===== config.mk =====
export PLATFORM = asap7
export DESIGN_NAME = qs_stream_sorter
export DESIGN_NICKNAME = d
export VERILOG_FILES = /design/src/rtl/qs_stream_sorter_pkg.sv /design/src/rtl/qs_stream_sorter_cell.sv /design/src/rtl/qs_stream_sorter.sv
export SDC_FILE = /design/constraint.sdc
export NUM_CORES = 2
export LEC_CHECK = 0
export CORE_ASPECT_RATIO = 0.8
export CORE_MARGIN = 0.5
export CORE_UTILIZATION = 50
export CORNER = BC
export CTS_CLUSTER_DIAMETER = 50
export CTS_CLUSTER_SIZE = 12
export DETAILED_ROUTE_END_ITERATION = 6
export DONT_BUFFER_PORTS = 1
export PLACE_DENSITY = 0.68
export REMOVE_ABC_BUFFERS = 1
export SKIP_LAST_GASP = 1
export SLEW_MARGIN = 15
export SYNTH_ARGS = -nofsm -noshare
export SYNTH_HDL_FRONTEND = slang
export SYNTH_HIERARCHICAL = 1
export SYNTH_MINIMUM_KEEP_SIZE = 0
export SYNTH_SLANG_ARGS = --single-unit

===== constraint.sdc =====
# times in ps, capacitances in fF
create_clock -name clk -period 486 [get_ports clk]
set_input_delay 24.3 -clock clk [delete_from_list [all_inputs] [get_ports clk]]
set_output_delay 24.3 -clock clk [all_outputs]
set_load 1 [all_outputs]

===== src/rtl/qs_stream_sorter_pkg.sv =====
// Shared types and the ordering predicate for the streaming insertion sorter.
package qs_stream_sorter_pkg;

    // Widest data word any instance may use; narrower instances zero the upper bits.
    localparam int MAX_W = 64;

    typedef enum logic [1:0] {
        IDLE,
        LOAD,
        DRAIN
    } state_t;

    typedef struct packed {
        logic             vld;
        logic [MAX_W-1:0] dat;
    } cell_t;

    // True when a sorts strictly before b; an empty cell sorts after everything.
    function automatic logic is_before(input cell_t a, input cell_t b, input logic desc);
        logic res;
        if (!a.vld) begin
            res = 1'b0;
        end else if (!b.vld) begin
            res = 1'b1;
        end else begin
            res = desc ? (a.dat > b.dat) : (a.dat < b.dat);
        end
        return res;
    endfunction

endpackage


===== src/rtl/qs_stream_sorter_cell.sv =====
// One systolic insertion cell: keep, take the new word, take the left neighbour,
// or shift in the right neighbour while draining.
module qs_stream_sorter_cell
    import qs_stream_sorter_pkg::*;
#(
    parameter bit IS_FIRST = 1'b0
) (
    input  logic  clk,
    input  logic  rst,
    input  logic  clr,
    input  logic  ins,
    input  logic  pop,
    input  logic  desc,
    input  cell_t x,
    input  cell_t prev,
    input  cell_t nxt,
    output cell_t cell_r
);

    cell_t cell_q, cell_d;
    logic  self_after;
    logic  prev_after;

    always_comb begin
        // NOTE: every combinational output gets a default first so no path infers a latch.
        cell_d     = cell_q;
        self_after = is_before(x, cell_q, desc);
        prev_after = is_before(x, prev, desc);
        if (clr) begin
            cell_d = (IS_FIRST && ins) ? x : '0;
        end else if (pop) begin
            cell_d = nxt;
        end else if (ins && self_after) begin
            // Equal keys are never "after", so a repeated key lands behind its twin.
            cell_d = (IS_FIRST || !prev_after) ? x : prev;
        end
    end

    always_ff @(posedge clk) begin
        // NOTE: only the valid bit needs reset; stale data in an empty cell is never observed.
        if (!rst) begin
            cell_q.vld <= 1'b0;
        end else begin
            // NOTE: sequential state uses non-blocking assignments so all cells update together.
            cell_q <= cell_d;
        end
    end

    assign cell_r = cell_q;

endmodule


===== src/rtl/qs_stream_sorter.sv =====
// Streaming packet sorter: packet FSM, length/drain counters, output register
// and an N-deep array of insertion cells.
module qs_stream_sorter
    import qs_stream_sorter_pkg::*;
#(
    parameter int W     = 32,
    parameter int N     = 16,
    parameter int CNT_W = $clog2(N + 1)
) (
    input  logic         clk,
    input  logic         rst,
    input  logic         cfg_desc,
    input  logic         in_vld,
    input  logic         in_sop,
    input  logic         in_eop,
    input  logic [W-1:0] in_dat,
    output logic         in_rdy_r,
    input  logic         out_rdy,
    output logic         out_vld_r,
    output logic         out_sop_r,
    output logic         out_eop_r,
    output logic         out_err_r,
    output logic [W-1:0] out_dat_r,
    output logic [15:0]  stat_drop_r
);

    state_t             state_q, state_d;
    logic               in_rdy_q, in_rdy_d;
    logic               desc_q, desc_d;
    logic               err_q, err_d;
    logic [CNT_W-1:0]   len_q, len_d;
    logic [CNT_W-1:0]   pop_cnt_q, pop_cnt_d;
    logic               out_vld_q, out_vld_d;
    logic               out_sop_q, out_sop_d;
    logic               out_eop_q, out_eop_d;
    logic               out_err_q, out_err_d;
    logic [W-1:0]       out_dat_q, out_dat_d;
    logic [15:0]        drop_q, drop_d;

    logic               acc;
    logic               ins;
    logic               clr;
    logic               pop;
    logic               load_ok;
    logic               cur_desc;
    cell_t              x;
    cell_t              cells_q [N];

    always_comb begin
        state_d   = state_q;
        in_rdy_d  = in_rdy_q;
        desc_d    = desc_q;
        err_d     = err_q;
        len_d     = len_q;
        pop_cnt_d = pop_cnt_q;
        out_vld_d = out_vld_q;
        out_sop_d = out_sop_q;
        out_eop_d = out_eop_q;
        out_err_d = out_err_q;
        out_dat_d = out_dat_q;
        drop_d    = drop_q;
        ins       = 1'b0;
        clr       = 1'b0;
        pop       = 1'b0;
        load_ok   = 1'b0;
        acc       = in_vld && in_rdy_q;
        cur_desc  = (acc && in_sop) ? cfg_desc : desc_q;
        x         = '0;
        x.vld     = 1'b1;
        x.dat[W-1:0] = in_dat;

        case (state_q)
            IDLE: begin
                if (acc && in_sop) begin
                    desc_d    = cfg_desc;
                    ins       = 1'b1;
                    len_d     = CNT_W'(1);
                    err_d     = 1'b0;
                    pop_cnt_d = '0;
                    if (in_eop) begin
                        state_d  = DRAIN;
                        in_rdy_d = 1'b0;
                    end else begin
                        state_d = LOAD;
                    end
                end
            end
            LOAD: begin
                if (acc) begin
                    if (in_sop) begin
                        // Abort: the new sop word restarts the array in the same cycle.
                        clr    = 1'b1;
                        ins    = 1'b1;
                        desc_d = cfg_desc;
                        len_d  = CNT_W'(1);
                        err_d  = 1'b0;
                        drop_d = (drop_q != 16'hFFFF) ? drop_q + 16'd1 : drop_q;
                    end else if (len_q == CNT_W'(N)) begin
                        err_d = 1'b1;
                    end else begin
                        ins   = 1'b1;
                        len_d = len_q + CNT_W'(1);
                    end
                    if (in_eop) begin
                        state_d  = DRAIN;
                        in_rdy_d = 1'b0;
                    end
                end
            end
            DRAIN: begin
                load_ok = !out_vld_q || out_rdy;
                if (load_ok && (pop_cnt_q < len_q)) begin
                    pop       = 1'b1;
                    out_vld_d = 1'b1;
                    out_dat_d = cells_q[0].dat[W-1:0];
                    out_sop_d = (pop_cnt_q == '0);
                    out_eop_d = (pop_cnt_q == len_q - CNT_W'(1));
                    out_err_d = (pop_cnt_q == len_q - CNT_W'(1)) && err_q;
                    pop_cnt_d = pop_cnt_q + CNT_W'(1);
                end else if (out_vld_q && out_rdy) begin
                    out_vld_d = 1'b0;
                    out_sop_d = 1'b0;
                    out_eop_d = 1'b0;
                    out_err_d = 1'b0;
                end
                if (out_vld_q && out_rdy && out_eop_q) begin
                    state_d  = IDLE;
                    in_rdy_d = 1'b1;
                end
            end
            default: begin
                state_d  = IDLE;
                in_rdy_d = 1'b1;
            end
        endcase
    end

    always_ff @(posedge clk) begin
        if (!rst) begin
            state_q   <= IDLE;
            in_rdy_q  <= 1'b1;
            desc_q    <= 1'b0;
            err_q     <= 1'b0;
            len_q     <= '0;
            pop_cnt_q <= '0;
            out_vld_q <= 1'b0;
            out_sop_q <= 1'b0;
            out_eop_q <= 1'b0;
            out_err_q <= 1'b0;
            out_dat_q <= '0;
            drop_q    <= '0;
        end else begin
            state_q   <= state_d;
            in_rdy_q  <= in_rdy_d;
            desc_q    <= desc_d;
            err_q     <= err_d;
            len_q     <= len_d;
            pop_cnt_q <= pop_cnt_d;
            out_vld_q <= out_vld_d;
            out_sop_q <= out_sop_d;
            out_eop_q <= out_eop_d;
            out_err_q <= out_err_d;
            out_dat_q <= out_dat_d;
            drop_q    <= drop_d;
        end
    end

    for (genvar i = 0; i < N; i++) begin : g_cell
        cell_t prev;
        cell_t nxt;
        if (i == 0) begin : g_head
            assign prev = '0;
        end else begin : g_body
            assign prev = cells_q[i-1];
        end
        if (i == N - 1) begin : g_tail
            assign nxt = '0;
        end else begin : g_link
            assign nxt = cells_q[i+1];
        end
        qs_stream_sorter_cell #(
            .IS_FIRST (i == 0)
        ) u_cell (
            .clk    (clk),
            .rst    (rst),
            .clr    (clr),
            .ins    (ins),
            .pop    (pop),
            .desc   (cur_desc),
            .x      (x),
            .prev   (prev),
            .nxt    (nxt),
            .cell_r (cells_q[i])
        );
    end

    assign in_rdy_r    = in_rdy_q;
    assign out_vld_r   = out_vld_q;
    assign out_sop_r   = out_sop_q;
    assign out_eop_r   = out_eop_q;
    assign out_err_r   = out_err_q;
    assign out_dat_r   = out_dat_q;
    assign stat_drop_r = drop_q;

endmodule


Yosys cells after proc, flatten, opt, wreduce, memory -nomap -nowiden

Index checks and enable logic that the tools add are counted.

Input bits: 39
Word-level logic and storage cells: 305
Output and inout port bits: 53
Register bits after elaboration: 1107

Reduce and logical (&&, ||, !) cells: 87
Magnitude comparators: 33
Bitwise operators: 1
Add/sub/neg operators: 4
Eq/ne operators: 13
Multiplexer cells: 123

Operators with widths:

| operator                                                        | number |
|---|---|
| 65-bit two-way mux                                              | 47 |
| 32-bit by 64-bit > comparator with 1-bit output                 | 16 |
| 32-bit by 64-bit < comparator with 1-bit output                 | 16 |
| 64-bit two-way mux                                              | 1 |
| 1-bit two-way mux                                               | 57 |
| 3-bit nonzero test                                              | 16 |
| 2-bit AND reduction                                             | 18 |
| 2-bit nonzero test                                              | 17 |
| 5-bit two-way mux                                               | 6 |
| 1-bit logical AND                                               | 22 |
| 5-bit one-hot mux with 2 select lines                           | 2 |
| 16-bit by 1-bit adder with 16-bit output, second input constant | 1 |
| 16-bit != test, second input constant                           | 1 |
| 4-bit AND reduction                                             | 4 |
| 2-bit != test, second input constant                            | 6 |
| 5-bit by 1-bit adder with 5-bit output, second input constant   | 2 |
| 2-bit two-way mux                                               | 5 |
| 3-bit AND reduction                                             | 3 |
| 3-bit != test, second input constant                            | 2 |
| 1-bit one-hot mux with 2 select lines                           | 3 |
| 2-bit one-hot mux with 3 select lines                           | 1 |
| 5-bit == test                                                   | 1 |
| 5-bit == test, second input constant                            | 1 |
| 5-bit logical NOT                                               | 1 |
| 11 further kinds                                                | 12 |

Depth between registers and ports, before layout

Depth after elaboration: 9
Depth in mapped cells: 13
Gate-level depth less buffers: 11

By module

Netlist, hierarchy kept.

By module, submodules not included:

| module                                         | area each (sq um) | times used | seq. area each (sq um) | cells an instance |
|---|---|---|---|---|
| qs_stream_sorter_cell at g_cell[10].u_cell ... | 109.962           | 14         | 18.954                 | 922 |
| qs_stream_sorter_cell at g_cell[9].u_cell      | 105.311           | 1          | 18.954                 | 894 |
| qs_stream_sorter_cell at g_cell[0].u_cell      | 78.645            | 1          | 18.954                 | 561 |
| qs_stream_sorter                               | 47.866            | 1          | 19.537                 | 383 |

Least setup slack after synthesis

OpenSTA, ideal clock, no wires.

Path kind: register to register
Start point: register len_q[2]
End point: register g_cell[0].u_cell.cell_q (netlist bit g_cell[0].u_cell/cell_r[3])
Data arrival time: 364.0 ps
Stages on the path, launching flop included: 13
Period minus slack after synthesis: 379.1 ps
Setup time: 15.1 ps
Path buffers: 3
Path slack: 106.9 ps
Required time: 470.9 ps
Cells stage by stage: DFFHQNx1 -> INVx1 -> OA211x2 -> AOI22x1 -> AO211x2 -> INVx2 -> BUFx2 -> OR2x2 -> OAI21x1 -> BUFx2 -> BUFx2 -> AO211x2 -> OA21x2

Elaborated cells between the ends (all ways): 15
Classes of those cells: order compare (1); eq/ne (1); mux (9); reduce/logical (4)

RTL lines:

| what                                                                              | RTL line                    | RTL |
|---|---|---|
| from (decl)                                                                       | qs_stream_sorter.sv:31      | `logic [CNT_W-1:0] len_q, len_d;` |
| from (signal assigned)                                                            | qs_stream_sorter.sv:157     | `len_q <= len_d;` |
| 5-bit < comparator *                                                              | qs_stream_sorter.sv:112     | `if (load_ok && (pop_cnt_q < len_q)) begin` |
| 1-bit logical AND *                                                               | qs_stream_sorter.sv:112     |  |
| 1-bit two-way mux *                                                               | qs_stream_sorter.sv:112     |  |
| 1-bit two-way mux *                                                               | qs_stream_sorter.sv:72      | `case (state_q)` |
| net pop                                                                           | qs_stream_sorter.sv:43      | `logic pop;` |
| 3-bit nonzero test (no source line) / 65-bit two-way mux (equally long branches)  | --                          |  |
| 2-bit AND reduction (no source line) / 65-bit two-way mux (equally long branches) | --                          |  |
| to (signal assigned)                                                              | qs_stream_sorter_cell.sv:45 | `cell_q <= cell_d;` |
| to (decl)                                                                         | qs_stream_sorter_cell.sv:20 | `cell_t cell_q, cell_d;` |

The timed path passes the listed nets; every way through them passes the cells marked *.
A chain may end at the register's enable or synchronous reset.

Worst setup path in the final report

Start point: register len_q[0]
End point: register g_cell[0].u_cell.cell_q (netlist bit g_cell[0].u_cell/cell_r[22])

Longest elaborated chain between the ends: 8
Elaborated cells between the ends (all ways): 15
Classes of those cells: order compare (1); eq/ne (1); mux (9); reduce/logical (4)

RTL lines:

| what                                  | RTL line                    | RTL |
|---|---|---|
| 5-bit == test                         | qs_stream_sorter.sv:98      | `end else if (len_q == CNT_W'(N)) begin` |
| 1-bit two-way mux                     | qs_stream_sorter.sv:98      |  |
| 1-bit two-way mux                     | qs_stream_sorter.sv:90      | `if (in_sop) begin` |
| 1-bit two-way mux                     | qs_stream_sorter.sv:89      | `if (acc) begin` |
| 1-bit one-hot mux with 2 select lines | qs_stream_sorter.sv:72      |  |
| 1-bit logical AND                     | qs_stream_sorter_cell.sv:33 | `end else if (ins && self_after) begin` |
| 3-bit nonzero test (no source line)   | --                          |  |
| 2-bit AND reduction (no source line)  | --                          |  |

Parallel ways exist; a longest one is shown, timed or not.

==> flow_metrics.tcl <==
set metrics [dict create \
    dp_hpwl_microns 34900 \
    syn_area_sq_um 1770 \
    yosysWarnings 48 \
    critical_path_class "reg2reg" \
    final_core_util 0.524 \
    start_kind "flop" \
    end_kind "flop" \
    cts-hold-fix-buffers 242 \
    area_growth_syn_to_layout_pct 4.51 \
    cts_tree "done" \
    start_util 0.501 \
    grt_pass1_wl_microns 72300 \
    grt_pass1_vias 117427 \
    insertion_delay_ps 104 \
    hold_viol 0 \
    synth.most_common_cell "INVx1" \
    clk_path_buf_depth 4 \
    cp_max_fo 64 \
    ios 92 \
    cts_made_buffers 106 \
    drtAntennaViolNets 0 \
    clk_pin_slew_worst_paths_ps 10 \
    grt_max_degree 110 \
    port_buffers 0 \
    die_w_microns 67.5 \
    ys_seq_area_frac 0.182 \
    gp_congestion 0.608 \
    async_flop_share 0 \
    yosys_register_bits 1107 \
    period_minus_slack_ps 443 \
    cts_root_buffer "BUFx16f" \
    failed_checks "slew limit" \
    routed_wl_microns 51100 \
    cap_violations 0 \
    route.vias.total 147526 \
    synthTopCellsByArea "DFFHQNx1 18%, AO221x1 9.4%, AND2x2 6.4%" \
    core_sq_um 3540 \
    cts_resized 0 \
    grt.m4_usage 0.0620 \
    setup_viol 0 \
    tightestPinTransition_ps 330 \
    rsz0062_at_grt "no" \
    setup_tns_ps 0 \
    placementRows 197 \
    yosysTopAreaCell "DFFHQNx1" \
    synth_common_cells "2301 x INVx1, 1303 x AND2x2, 1147 x AO221x1, 1146 x OR2x2, 1107 x DFFHQNx1" \
    hold_class "in2reg" \
    synth_top_area_frac 0.182 \
    vdd_drop_max_v 0.00611 \
    relSlewSlack -0.0315 \
    cts.sinks 1107 \
    avgSynthCellArea_sq_um 0.120 \
    grt.total_usage 0.158 \
    fmax_mhz 2260 \
    overflow 0 \
    htree_num_levels 3 \
    worst_ep_arrival_time_ps 534 \
    fin_skew_ps 16.3 \
    cp.required_ps 577 \
    post-route-drc-count 0 \
    drtIter0Drc 5702 \
    die_area_sq_um 3660 \
    slew_viol_final 21 \
    n_antenna_cell 0 \
    grt_util_m3 0.259 \
    drt-pass1-iter-count 7 \
    wire_per_inst_microns 3.07 \
    die_height_microns 54.2 \
    drive_above_1_share 0.389 \
    grtUsagem2 0.441 \
    outcome "finished, violations left" \
    synth_cells 14746 \
    synth_cell_type_count 56 \
    layout.nets 16064 \
    n_fill_cell 18825 \
    power_density_nw_per_um2 13200 \
    postCtsSetupBuffers 0 \
    top_usage_layer "M2" \
    p_leak_nw 1160 \
    synthFlopType "DFFHQNx1" \
    viasPerCell 8.88 \
    fin_crit_sh 0.911 \
]
sequential cells by signal (all words and copies together) (netlist names):
register              cells
desc_q                    1
err_q                     1
g_cell.u_cell/cell_r   1040
in_rdy_r                  1
len_q                     5
out_dat_r                32
out_eop_r                 1
out_err_r                 1
out_sop_r                 1
out_vld_r                 1
pop_cnt_q                 5
stat_drop_r              16
state_q                   2
metrics by stage:
stage | instance area [sq um] | cells | setup WS (ps) | power [mW] | hold slack, ps
2_1_floorplan | 1750 | 15530 | -1364 | 18.6 | 23.1
3_3_place_gp | 1780 | 16260 | 80.3 | 19.6 | 32.9
3_5_place_dp | 1780 | 16260 | 77.9 | 19.7 | 33.0
4_1_cts | 1850 | 16612 | 59.4 | 24.1 | 0.190
5_1_grt | 1850 | 16620 | 32.1 | 25.1 | 0.340
6_report | 1850 | 16620 | 43.2 | 24.5 | 5.30
area by class of cell:
cell class,instances,area (sq um),area share
Tap cell,593,17.3,0.00934
Sequential cell,1107,323,0.174
Tie cell,1899,83.1,0.0449
Inverter,2303,101,0.0545
Timing Repair Buffer,387,34.0,0.0184
Multi-Input combinational cell,10221,1250,0.674
Clock buffer,107,45.8,0.0247
Clock inverter,3,0.642,0.000347
logic make-up after synthesis:
logic type	Yosys count	synth area share
compound gates	4897	0.374
xor+xnor	1215	0.111
fa+ha+maj	199	0.0147
buf+inv	3416	0.114
flops	1107	0.182
other cells	2	0.0000494
simple gates	3910	0.204
final timing paths:
check / start / endpoint / slack (ps) / depth (start not counted)
setup / recovery: len_q[0] / g_cell[0].u_cell/cell_r[22] / 43 / 14
hold / removal: in_dat[0] / g_cell[9].u_cell/cell_r[0] / 5 / 4
setup reg to reg: len_q[0] / g_cell[0].u_cell/cell_r[22] / 43 / 14
hold reg to reg: stat_drop_r[6] / stat_drop_r[6] / 48 / 2
critical path, stage by stage (launching register included):
cell and delay, ps:
DFFHQNx1 64, INVx3 15, OA211x2 30, AOI22x1 14, AO211x2 33, INVx6 11, BUFx6f 27, NAND2x1 18
OA21x2 63, AO32x1 37, BUFx2 15, AO211x2 15, BUFx2 13, OA21x2 15, BUFx2 13
metal layers:
layer | up-vias | part of all wire | routed length, microns
M1 | 54249 | - | -
M2 | 79176 | 0.41 | 20900
M3 | 13379 | 0.40 | 20300
M4 | 691 | 0.18 | 9100
M5 | 31 | 0.016 | 836
M6 | 0 | 0.00082 | 42
M7 | - | 0 | 0
power breakdown:
group | leakage [nW] | total [mW] | internal (mW) | switching, mW
Sequential | 177 | 6.79 | 5.55 | 1.23
Clock | 48.1 | 4.34 | 2.87 | 1.47
Combinational | 934 | 13.4 | 7.11 | 6.25
Total | 1160 | 24.5 | 15.5 | 8.96
cells in the final DEF (no fill, tap or decap), types with 64 or more instances in the layout:
cell type,n
AO21x1,425
NOR2x1,255
XNOR2x1,142
AO31x2,159
INVx1,2301
AND5x1,64
OA22x2,89
AO211x2,86
OA21x2,236
XNOR2x2,697
TIELOx1,1838
AO221x1,1147
OAI21x1,96
AOI221x1,105
XOR2x2,375
AO32x1,232
AOI22x1,283
AND3x1,183
OA211x2,492
AO22x1,417
AO32x2,840
AND4x1,218
DFFHQNx1,1107
OR3x1,170
OR2x2,1146
NAND2x1,247
OR4x1,150
AOI21x1,172
AND2x2,1303
BUFx24,99
MAJx2,199
BUFx2,243
BUFx3,106
Power figures use the tool's default switching activity.
